### config.mk
export PLATFORM = ihp-sg13g2
export DESIGN_NAME = seq_comparator
export DESIGN_NICKNAME = d
export VERILOG_FILES = /design/src/rtl/seq_cmp_pkg.sv /design/src/rtl/seq_comparator_chunk_compare.sv /design/src/rtl/seq_comparator.sv
export SDC_FILE = /design/constraint.sdc
export NUM_CORES = 1
export LEC_CHECK = 0
export BUFFER_PORTS_ARGS = -buffer_cell sg13g2_buf_2
export CORE_ASPECT_RATIO = 1.5
export CORE_MARGIN = 24
export CORE_UTILIZATION = 56
export CTS_CLUSTER_SIZE = 8
export DETAILED_ROUTE_END_ITERATION = 10
export PLACE_DENSITY = 0.81
export SETUP_SLACK_MARGIN = 0.15
export SYNTH_ARGS = -nofsm -noshare
export SYNTH_HDL_FRONTEND = slang
export SYNTH_SLANG_ARGS = --single-unit
### constraint.sdc
create_clock -name clk -period 1.6 [get_ports clk]
set_input_delay 0.08 -clock clk [delete_from_list [all_inputs] [get_ports clk]]
set_output_delay 0.08 -clock clk [all_outputs]
set_load 0.05 [all_outputs]
### src/rtl/seq_cmp_pkg.sv
// Shared types and sizing helper for the multi-cycle magnitude comparator.
package seq_cmp_pkg;

  typedef enum logic [1:0] {
    IDLE,
    CMP,
    DONE
  } state_t;

  typedef enum logic [1:0] {
    RES_NONE,
    RES_GT,
    RES_EQ,
    RES_LT
  } cmp_res_t;

  function automatic int calc_nchunk(input int width, input int chunk);
    return width / chunk;
  endfunction

endpackage

### src/rtl/seq_comparator_chunk_compare.sv
// Combinational CHUNK-wide unsigned compare; invert_msb flips both MSBs so the
// signed top chunk orders correctly under an unsigned compare. Zero latency.
module chunk_compare #(
  parameter int CHUNK = 8
) (
  input  logic [CHUNK-1:0] a,
  input  logic [CHUNK-1:0] b,
  input  logic             invert_msb,
  output logic             gt,
  output logic             eq,
  output logic             lt
);

  logic [CHUNK-1:0] msb_mask;
  logic [CHUNK-1:0] a_m;
  logic [CHUNK-1:0] b_m;

  always_comb begin
    msb_mask            = '0;
    msb_mask[CHUNK-1]   = invert_msb;
    a_m                 = a ^ msb_mask;
    b_m                 = b ^ msb_mask;
    gt                  = (a_m > b_m);
    eq                  = (a_m == b_m);
    lt                  = (a_m < b_m);
  end

endmodule

### src/rtl/seq_comparator.sv
// Multi-cycle signed/unsigned comparator, MSB chunk first; 1..NCHUNK edges to a held
// result (SEQ_CMP_EARLY_EXIT_EN), NCHUNK otherwise; in_ready only in IDLE, result held until out_ready.
module seq_comparator
  import seq_cmp_pkg::*;
#(
  parameter int WIDTH = 32,
  parameter int CHUNK = 8
) (
  input  logic             clk,
  input  logic             rst_n,
  input  logic             in_valid,
  output logic             in_ready,
  input  logic [WIDTH-1:0] a,
  input  logic [WIDTH-1:0] b,
  input  logic             signed_mode,
  output logic             out_valid,
  input  logic             out_ready,
  output logic             a_greater,
  output logic             a_equal,
  output logic             a_less
);

  localparam int NCHUNK = calc_nchunk(WIDTH, CHUNK);
  localparam int IDXW   = (NCHUNK > 1) ? $clog2(NCHUNK) : 1;
  localparam logic [IDXW-1:0] TOP_IDX = IDXW'(NCHUNK - 1);

`ifdef SEQ_CMP_EARLY_EXIT_EN
  localparam bit EARLY_EXIT = 1'b1;
`else
  localparam bit EARLY_EXIT = 1'b0;
`endif

  generate
    if (CHUNK < 1 || WIDTH < CHUNK || (WIDTH % CHUNK) != 0) begin : g_param_check
      $fatal(1, "seq_comparator: WIDTH must be a positive multiple of CHUNK");
    end
  endgenerate

  state_t           state_q, state_d;
  cmp_res_t         res_q, res_d;
  logic [IDXW-1:0]  idx_q, idx_d;
  logic [WIDTH-1:0] a_q, b_q;
  logic             sgn_q;
  logic             load;

  logic [CHUNK-1:0] a_chunk, b_chunk;
  logic             c_gt, c_eq, c_lt;
  cmp_res_t         chunk_res;

  always_comb begin
    a_chunk = a_q[int'(idx_q)*CHUNK +: CHUNK];
    b_chunk = b_q[int'(idx_q)*CHUNK +: CHUNK];
  end

  chunk_compare #(.CHUNK(CHUNK)) u_chunk_compare (
    .a          (a_chunk),
    .b          (b_chunk),
    .invert_msb (sgn_q && (idx_q == TOP_IDX)),
    .gt         (c_gt),
    .eq         (c_eq),
    .lt         (c_lt)
  );

  always_comb begin
    chunk_res = RES_EQ;
    if (c_gt)      chunk_res = RES_GT;
    else if (c_lt) chunk_res = RES_LT;
  end

  always_comb begin
    state_d = state_q;
    res_d   = res_q;
    idx_d   = idx_q;
    load    = 1'b0;
    unique case (state_q)
      IDLE: begin
        if (in_valid) begin
          load    = 1'b1;
          idx_d   = TOP_IDX;
          res_d   = RES_NONE;
          state_d = CMP;
        end
      end
      CMP: begin
        // Only the first differing chunk may set the decision; later chunks never overwrite it.
        if (res_q == RES_NONE && !c_eq) res_d = chunk_res;
        if (EARLY_EXIT && !c_eq) begin
          state_d = DONE;
        end else if (idx_q == '0) begin
          if (res_q == RES_NONE) res_d = chunk_res;
          state_d = DONE;
        end else begin
          idx_d = idx_q - IDXW'(1);
        end
      end
      DONE: begin
        if (out_ready) begin
          res_d   = RES_NONE;
          state_d = IDLE;
        end
      end
      default: state_d = IDLE;
    endcase
  end

  always_ff @(posedge clk) begin
    if (!rst_n) begin
      state_q <= IDLE;
      res_q   <= RES_NONE;
      idx_q   <= '0;
      a_q     <= '0;
      b_q     <= '0;
      sgn_q   <= 1'b0;
    end else begin
      state_q <= state_d;
      res_q   <= res_d;
      idx_q   <= idx_d;
      if (load) begin
        a_q   <= a;
        b_q   <= b;
        sgn_q <= signed_mode;
      end
    end
  end

  assign in_ready  = (state_q == IDLE);
  assign out_valid = (state_q == DONE);
  assign a_greater = out_valid && (res_q == RES_GT);
  assign a_equal   = out_valid && (res_q == RES_EQ);
  assign a_less    = out_valid && (res_q == RES_LT);

endmodule

==> reports/results.ini, run 1 <==
[global_route]
grt.overflow.total=0
grt_max_degree=17
first_global_vias=2919
antenna_found_initial=0
grt_usage_pct=7.55
grt_pass1_wl_um=20800

[drt]
wl_per_cell_um=26.2
post-route-drc-count=0
drt_iter0_markers=147
num_vias=3021
drt_pass1_iterations=4
wl_um=14800
viasPerCell=5.35
detail-route-antenna-nets=0

[logic_synthesis]
ys_ff_latch=71
avgSynthCellArea_um2=21.5
synth_cells=324
yosysWarnings=1
synthDistinctLibCells=30
synth_area_mm2=0.00698
ys_seq_area_share_pct=49.8

[die]
io_pins=74
initial_utilization_pct=58.2
die_h_um=185
die_area_mm2=0.0257
die_x_um=139
tap_cells=0
placementRows=35
coreArea_mm2=0.0120

[worst_setup_path]
critPathRequiredTime_ns=1.81
critical_path_buf_inv_count=3
reg2reg_from=idx_q[0]
cp.depth=9
cp_slowest_stage_delay_ns=0.25
rr_worst_depth=9
worstSetupEndpointType=flip-flop
crit_arrival_ns=1.61
r2r_setup_slack_ns=0.20
cpMaxStageDelayCell=mux4_1
crit_type=flip-flop to flip-flop
path_cells=buf_8 > mux4_1 > nor2b_1 > a221oi_1 > buf_2 > buf_1 > o21ai_1 > nand4_1 > a21oi_2
crit_fanout=8
critPathTopFamily=buffers and inverters
critPathLaunchType=flip-flop
reg2reg_to=res_q[1]

[final_layout]
antenna_cells=0
finalNetCount=627
multiInputGateArea_mm2=0.00319
layout-drive-gt1-share_pct=18.8
fill_cells=437
area_growth_pct=37.7
final_core_util_pct=80.1
finalInstanceArea_mm2=0.00961
stdcell_count=565
regArea_mm2=0.00348

[sta]
timing.slew.headroom_pct=88.9
setup_tns_ns=0
maxSlewViolCount=0
max_freq_mhz=715
holdWs_ns=0.0165
finalCriticalPeriod_ns=1.40
fin_ws_ns=0.201
tightest_slew_ns=0.278
skew_ns=0.00599
hold_viol=0
fanout_violations=1
rsz0062_at_grt=false
setup_viol=0
fin_crit_sh_pct=87.4

[clock_tree]
clk_pin_slew_ns=0.03
cts.path.max_buffers=2
htreeDepth=4
cts.sinks=71
root_buffer=buf_4
cts_tree=built
cts_buffers=17
clk_latency_ns=0.33

[power]
total_power_mw=4.80
power_density_mw_per_mm2=500
ir_drop_uv=4560
p_leak_nw=233

[placed_design]
placed_area_mm2=0.00813
io_buffers=73
globalplace.congestion=0.500
dp_hpwl_um=10600
preCtsSetupSlack_ns=0.171
numPlacedInstances=475

[status]
status=finished with violations
violations=fanout limit

[hold_path]
hold_depth=3
hold_class=input port to flip-flop
hp-start=a[22]
hold_end=a_q[22]

[flow_run]
cap_violations=0

## cells in the mapped netlist
cell type  number  area share [%]
or2_1           4            0.52
buf_2           7            0.91
inv_1           6            0.47
tiehi           1            0.10
dfrbpq_1       71              50
a22oi_1         3            0.47
or3_1           1            0.18
nand2_1         5            0.52
nand3_1         3            0.39
and2_1         67             8.7
nand3b_1        3            0.55
a221oi_1        2            0.42
nor2_1          7            0.73
nor3_1          1            0.13
buf_16          2             1.3
a21oi_1         4            0.52
nand4_1         4            0.62
xor2_1          7             1.5
nor2b_1        11             1.4
nor4_2          1            0.31
buf_4           3            0.62
o21ai_1         4            0.52
mux2_1         66              17
buf_1          11             1.1
mux4_1         16             8.7
nand2b_1        4            0.52
and3_1          4            0.73
a21o_1          2            0.36
nor4_1          3            0.47
a21oi_2         1            0.21
## metal layers
metal / routed length (µm) / global-route usage (%) / share of wire (%) / vias to the layer above
Metal1: - / - / - / 1616
Metal4: 508 / 0.436 / 3.4 / 0
Metal5: 0 / 0 / 0 / -
Metal3: 4970 / 9.56 / 34 / 81
Metal2: 9310 / 21.8 / 63 / 1324
## worst register-to-register path, stage delays in order, from the launching register on
cell,delay [ns]
dfrbpq_1,0.21
buf_8,0.12
mux4_1,0.25
nor2b_1,0.07
a221oi_1,0.09
buf_2,0.12
buf_1,0.08
o21ai_1,0.10
nand4_1,0.16
a21oi_2,0.09
## report_power, final
group | switching, mW | internal (mW)
clock | 0.494 | 0.770
sequential | 0.0690 | 2.58
combinational | 0.338 | 0.549
## worst max path at each step
stage / startpoint / to / slack, ns
final: idx_q[0] / res_q[1] / 0.20
after global routing: idx_q[1] / res_q[1] / 0.12
after CTS: idx_q[0] / res_q[1] / 0.17
after detailed placement: idx_q[0] / res_q[1] / 0.17
after global placement: idx_q[0] / res_q[1] / 0.20
after floorplan: state_q[0] / sgn_q / 0.19
## logic make-up after synthesis
family	count (synthesis)	synth area share, %
AND/OR/NAND/NOR	118	15.8
flip-flops	71	49.8
XOR/XNOR	7	1.46
other	1	0.104
AO/OA/AOI/OAI	16	2.49
multiplexers	82	25.9
buffers and inverters	29	4.44
## what timing repair did
action                     4_1_cts  5_1_grt
setup buffers                    0        4
hold endpoints to repair        40       21
hold buffers                    39       21
setup endpoints to repair        0        2
gates resized for setup          0        6
## final cells by class
cell class | count | area share [%]
clock buffer | 17 | 4.08
clock inverter | 9 | 0.510
inverter | 6 | 0.340
multi-input combinational | 223 | 33.2
sequential | 71 | 36.2
tie | 71 | 5.36
timing repair buffer | 168 | 20.4
## cell usage in the layout, fill, tap and decap left out, drive strengths merged
| master | instances |
|---|---|
| nand3 | 3 |
| or3 | 1 |
| nand2 | 5 |
| nor3 | 1 |
| nand3b | 3 |
| a22oi | 3 |
| and2 | 67 |
| nand2b | 4 |
| nor2b | 11 |
| a221oi | 2 |
| and3 | 4 |
| inv | 15 |
| buf | 125 |
| mux2 | 66 |
| dlygate4sd3 | 60 |
| o21ai | 4 |
| nor4 | 4 |
| mux4 | 16 |
| nand4 | 4 |
| xor2 | 7 |
| a21o | 2 |
| dfrbpq | 71 |
| tiehi | 71 |
| nor2 | 7 |
| or2 | 4 |
| a21oi | 5 |
## state kept, by name, summed over array words and instances (netlist names)
| signal | count |
|---|---|
| a_q | 32 |
| res_q | 2 |
| state_q | 2 |
| b_q | 32 |
| idx_q | 2 |
| sgn_q | 1 |
No activity file was read; power rests on OpenSTA's default activity.
==> run 2: changes to the inputs <==
- PLACE_DENSITY: 0.81 -> 0.82
- SYNTH_HIERARCHICAL: not set -> 1
==> reports/results.ini, run 2 <==
[die]
io_pins=74  ; unchanged
placementRows=35  ; unchanged
initial_utilization_pct=57.5  ; -0.68 points
tap_cells=0  ; unchanged
die_h_um=184  ; -0.63%
coreArea_mm2=0.0119  ; -0.53%
die_x_um=138  ; -0.56%
die_area_mm2=0.0254  ; -1.2%

[logic_synthesis]
synth_area_leaders=dfrbpq_1 (51%), mux2_1 (17%), and2_1 (9.0%), mux4_1 (8.9%), buf_8 (2.1%)
yosysWarnings=4  ; +3
avgSynthCellArea_um2=21.7  ; +0.80%
synth_cells=316  ; -2.5%
synth_common_cells=dfrbpq_1 (71), and2_1 (68), mux2_1 (65)
ys_ff_latch=71  ; unchanged
synth_area_mm2=0.00686  ; -1.7%
synth.most_common_cell=dfrbpq_1
yosysTopAreaCellShare_pct=50.7  ; +0.86 points
ys_seq_area_share_pct=50.7  ; +0.86 points
synthFlopType=dfrbpq_1
synth.largest_area_cell=dfrbpq_1
synthDistinctLibCells=28  ; -6.7%

[flow_run]
cap_violations=0  ; unchanged

[worst_setup_path]
crit_arrival_ns=1.76  ; +0.15 ns
crit_fanout=8  ; unchanged
crit_type=flip-flop to flip-flop
critPathLaunchType=flip-flop
worstSetupEndpointType=flip-flop
critPathRequiredTime_ns=1.81  ; about the same

[sta]
rsz0062_at_grt=true
holdWs_ns=0.0125  ; -0.00392 ns
finalCriticalPeriod_ns=1.55  ; +0.151 ns
tightest_slew_ns=0.243  ; -0.0345 ns
hold_viol=0  ; unchanged
timing.slew.headroom_pct=90.3  ; +1.4 points
skew_ns=0.00434  ; -0.00165 ns
max_freq_mhz=645  ; -9.8%
fin_crit_sh_pct=96.9  ; +9.5 points
maxSlewViolCount=0  ; unchanged
setup_tns_ns=0  ; unchanged
setup_viol=0  ; unchanged
fanout_violations=1  ; unchanged

[drt]
drt_iter0_markers=178  ; +21%
viasPerCell=5.26  ; -1.6%
wl_um=14400  ; -2.8%
wl_per_cell_um=25.9  ; -1.0%
post-route-drc-count=0  ; unchanged
num_vias=2919  ; -3.4%
detail-route-antenna-nets=0  ; unchanged
drt_pass1_iterations=4  ; unchanged

[power]
power_density_mw_per_mm2=507  ; +1.5%
p_leak_nw=241  ; +3.2%
ir_drop_uv=5160  ; +13%
total_power_mw=4.79  ; -0.28%

[final_layout]
area_growth_pct=37.5
final_core_util_pct=79.1  ; -1.0 points
finalNetCount=611  ; -2.6%
antenna_cells=0  ; unchanged
finalInstanceArea_mm2=0.00944  ; -1.8%
layout_common_cells=buf_2 (77), tiehi (71), dfrbpq_1 (69), and2_1 (68), mux2_1 (65)
final_common_cell=buf_2
layout-drive-gt1-share_pct=19.6  ; +0.88 points
reg.largest.list=a_q: 32 flops, b_q: 32 flops

[global_route]
antenna_found_initial=0  ; unchanged
grt_usage_pct=7.85  ; +0.30 points
grt_pass1_wl_um=21700  ; +4.0%
first_global_vias=3100  ; +6.2%
grt.overflow.total=0  ; unchanged
grt_max_degree=17  ; unchanged

[status]
status=finished with violations
violations=fanout limit

[placed_design]
io_buffers=73  ; unchanged
globalplace.congestion=0.499  ; -0.10%
placed_area_mm2=0.00808  ; -0.60%
dp_hpwl_um=10600  ; -0.24%

[hold_path]
hold_class=input port to flip-flop

[clock_tree]
cts_tree=built
clk_pin_slew_ns=0.03  ; about the same
root_buffer=buf_4
htreeDepth=4  ; unchanged
clk_latency_ns=0.33  ; about the same
cts.path.max_buffers=2  ; unchanged
cts.sinks=71  ; unchanged
cts_buffers=17  ; unchanged

[run 2: worst max-delay path, cell delays in order, from the launching register on]
cell and delay, ns:
dfrbpq_2 0.19, buf_8 0.09, buf_4 0.12, mux4_1 0.27, nor2b_2 0.11, a221oi_1 0.14
a21o_1 0.19, and2_1 0.11, nor2_2 0.03, nor2_1 0.06, a21oi_1 0.07, nor2_1 0.06
[run 2: layout make-up]
| class | instances | area (µm²) |
|---|---|---|
| tie cells | 71 | 515 |
| multi-input cells | 218 | 3090 |
| fillers | 437 | 2500 |
| repair buffers | 158 | 1840 |
| clock buffers | 23 | 435 |
| inverters | 5 | 27.2 |
| flip-flops and latches | 71 | 3480 |
| clock inverters | 9 | 49.0 |
[run 2: final timing paths]
kind	startpoint	endpoint	slack, ns	depth (start not counted)
setup / recovery	idx_q[1]	res_q[0]	0.05	11
hold / removal	b[20]	b_q[20]	0.01	3
setup reg to reg	idx_q[1]	res_q[0]	0.05	11
hold reg to reg	res_q[0]	res_q[0]	0.33	2
[run 2: repair_timing]
item	CTS	global route
pin swaps	5	4
hold endpoints to repair	36	12
hold buffers	36	12
setup buffers	4	1
setup endpoints to repair	2	2
gates resized for setup	5	3
[run 2: cells by family (layout without fill, tap and decap cells)]
group	after synthesis	count (layout)	synth area share (%)
other	1	71	0.106
AND/OR/NAND/NOR	115	115	15.3
XOR/XNOR	2	2	0.423
multiplexers	81	81	26.1
buffers and inverters	26	195	4.44
flip-flops	71	71	50.7
AO/OA/AOI/OAI	20	20	2.99
[run 2: stage by stage]
step	setup WS, ns	instances
6_report	0.0495	555
5_1_grt	-0.0350	555
4_1_cts	0.0839	542
3_5_place_dp	0.0141	470
3_3_place_gp	0.0578	470
2_1_floorplan	0.151	386
[run 2: layer usage]
layer | wire (µm) | vias to the layer above | GRT usage [%] | share of wire (%)
Metal5 | 19 | - | 0 | 0.13
Metal4 | 421 | 2 | 0.146 | 2.9
Metal3 | 5070 | 73 | 10.2 | 35
Metal2 | 8870 | 1275 | 22.7 | 62
Metal1 | - | 1569 | - | -
[run 2: report_power, final]
group	switching [mW]	total, mW	internal, mW
registers	0.0643	2.64	2.57
clock network	0.508	1.32	0.812
logic	0.314	0.829	0.515
total	0.886	4.79	3.90
==> run 3: changes to the inputs <==
- CORE_ASPECT_RATIO: 1.5 -> 1.4
- SETUP_SLACK_MARGIN: 0.15 -> not set
==> reports/results.ini, run 3 (synthesis gave the netlist of run 2 again) <==
[worst_setup_path]
critPathRequiredTime_ns=1.83  ; +0.02 ns
critPathTopFamily=simple AND/OR/NAND/NOR gates
crit_type=flip-flop to flip-flop
path_cells=buf_8 > mux4_1 > a221oi_1 > and4_1 > and4_1 > a21oi_2 > nor2_2 > nor2_1 > a21oi_1 > nor2_1
critical_path_buf_inv_count=1  ; -1
cp_slowest_stage_delay_ns=0.27  ; about the same
critPathLaunchType=flip-flop
reg2reg_from=idx_q[0]
worstSetupStartpoint=idx_q[0]
cpMaxStageDelayCell=mux4_1
worstSetupEndpointType=flip-flop
crit_fanout=5  ; -3
crit_arrival_ns=1.83  ; +0.07 ns

[sta]
setup_viol=1  ; +1
fin_ws_ns=-0.000947  ; -0.0505 ns
holdWs_ns=0.0121  ; -0.000491 ns
max_freq_mhz=625  ; -3.2%
fin_crit_sh_pct=100  ; +3.2 points
fanout_violations=1  ; unchanged
tightest_slew_ns=0.226  ; -0.0170 ns
setup_tns_ns=-0.000947  ; -0.000947 ns
maxSlewViolCount=0  ; unchanged
finalCriticalPeriod_ns=1.60  ; +0.0505 ns
rsz0062_at_grt=true
timing.slew.headroom_pct=91.0  ; +0.68 points
skew_ns=0.00457  ; +0.000225 ns
hold_viol=0  ; unchanged

[placed_design]
globalplace.congestion=0.501  ; +0.34%
numPlacedInstances=472  ; +0.43%
io_buffers=73  ; unchanged
placed_area_mm2=0.00806  ; -0.31%
dp_hpwl_um=10600  ; -0.13%

[die]
tap_cells=0  ; unchanged
placementRows=34  ; -2.9%
die_h_um=179  ; -2.5%
die_area_mm2=0.0253  ; -0.27%
coreArea_mm2=0.0120  ; +0.24%
io_pins=74  ; unchanged
die_x_um=142  ; +2.3%
initial_utilization_pct=57.4  ; -0.14 points

[power]
power_frac_clock_pct=26.7  ; -0.9 points
total_power_mw=4.74  ; -0.97%
p_sw_share_pct=18.5  ; +0.037 points
combPwrFrac_pct=17.7  ; +0.4 points
p_leak_nw=244  ; +1.3%
netSwitchingPower_mw=0.879  ; -0.77%
seqPwrFrac_pct=55.6  ; +0.5 points
power_density_mw_per_mm2=502  ; -0.95%
ir_drop_uv=7010  ; +36%
p_int_mw=3.86  ; -1.0%

[status]
status=finished with violations
violations=fanout limit, setup timing

[drt]
num_vias=3016  ; +3.3%
viasPerCell=5.41  ; +3.0%
dr_wl_metal3_um=4850  ; -4.2%
drt_iter0_markers=178  ; unchanged
drt_pass1_iterations=4  ; unchanged
dr_wl_metal4_um=598  ; +42%
wl_um=14500  ; +1.0%
drt-metal2-wl_um=9070  ; +2.3%
post-route-drc-count=0  ; unchanged
detail-route-antenna-nets=0  ; unchanged
wl_per_cell_um=26.1  ; +0.66%

[clock_tree]
clk_latency_ns=0.34  ; about the same
cts_buffers=17  ; unchanged
cts_tree=built
clk_pin_slew_ns=0.03  ; about the same
root_buffer=buf_4
cts.sinks=71  ; unchanged
htreeDepth=4  ; unchanged
cts.path.max_buffers=2  ; unchanged

[global_route]
grt_usage_pct=7.81  ; -0.040 points
grt_pass1_wl_um=21000  ; -3.1%
grt.overflow.total=0  ; unchanged
grt_max_degree=17  ; unchanged
first_global_vias=2993  ; -3.5%
antenna_found_initial=0  ; unchanged

[final_layout]
finalInstanceArea_mm2=0.00944  ; about the same
area_growth_pct=37.5  ; about the same
stdcell_count=557  ; +0.36%
antenna_cells=0  ; unchanged
fill_cells=425  ; -2.7%
layout-drive-gt1-share_pct=19.7  ; +0.11 points
finalNetCount=619  ; +1.3%
layout_common_cells=buf_2 (80), tiehi (71), dfrbpq_1 (70), and2_1 (68), mux2_1 (65)
final_common_cell=buf_2
reg.largest.list=a_q: 32 flops, b_q: 32 flops

[flow_run]
cap_violations=0  ; unchanged

[hold_path]
hp-start=a[31]
hold_class=input port to flip-flop

## run 3: cell count changes in the layout (fill, tap and decap cells not counted), sizes merged
cell / previous run / this run
buf: 133 / 134
dlygate4sd3: 48 / 49
## run 3: cell type report
type                            instances  area [µm²]  share of cell area [%]
Tie cell                               71         515                    5.46
Clock inverter                          9        49.0                   0.519
Clock buffer                           17         392                    4.15
Inverter                                5        29.0                   0.308
Multi-Input combinational cell        218        3090                    32.7
Timing Repair Buffer                  166        1880                    20.0
Sequential cell                        71        3480                    36.9
## run 3: per-stage QoR
stage	util, %	setup WS, ns
2_1_floorplan	-	0.0177
3_3_place_gp	67.3	0.0340
3_5_place_dp	67.3	-0.0293
4_1_cts	75.4	0.0275
5_1_grt	78.9	-0.101
6_report	78.9	-0.000947
## run 3: routing by layer
metal	share of wire (%)	track usage, %	vias up
Metal3	33	9.56	98
Metal2	62	23.4	1342
Metal5	0	0	-
Metal1	-	-	1576
Metal4	4.1	0	0
## run 3: final timing paths
kind | to | slack (ns) | depth (start not counted)
max reg2reg | res_q[0] | -0.0009 | 10
max | res_q[0] | -0.0009 | 10
min reg2reg | res_q[1] | 0.34 | 2
min | a_q[31] | 0.01 | 3
## run 3: power by group through the flow
stage          clock network, mW  registers (mW)  logic [mW]
2_1_floorplan                  0            2.63       0.586
3_3_place_gp                   0            2.65       0.687
3_5_place_dp                   0            2.66       0.707
4_1_cts                     1.27            2.64       0.761
5_1_grt                     1.35            2.65       0.906
6_report                    1.27            2.64       0.840
## run 3: repair_timing
action / in CTS / in global routing
setup endpoints to repair: 2 / 2
gates resized for setup: 2 / 10
setup buffers: 0 / 10
pin swaps: 0 / 8
hold buffers: 32 / 17
hold endpoints to repair: 33 / 17
## run 3: worst reg2reg max path: cells and delay by family (launching register included)
kind | cells | stage delay (ns)
mux | 1 | 0.27
flops | 1 | 0.24
buf+inv | 1 | 0.12
simple gates | 5 | 0.50
compound gates | 3 | 0.36
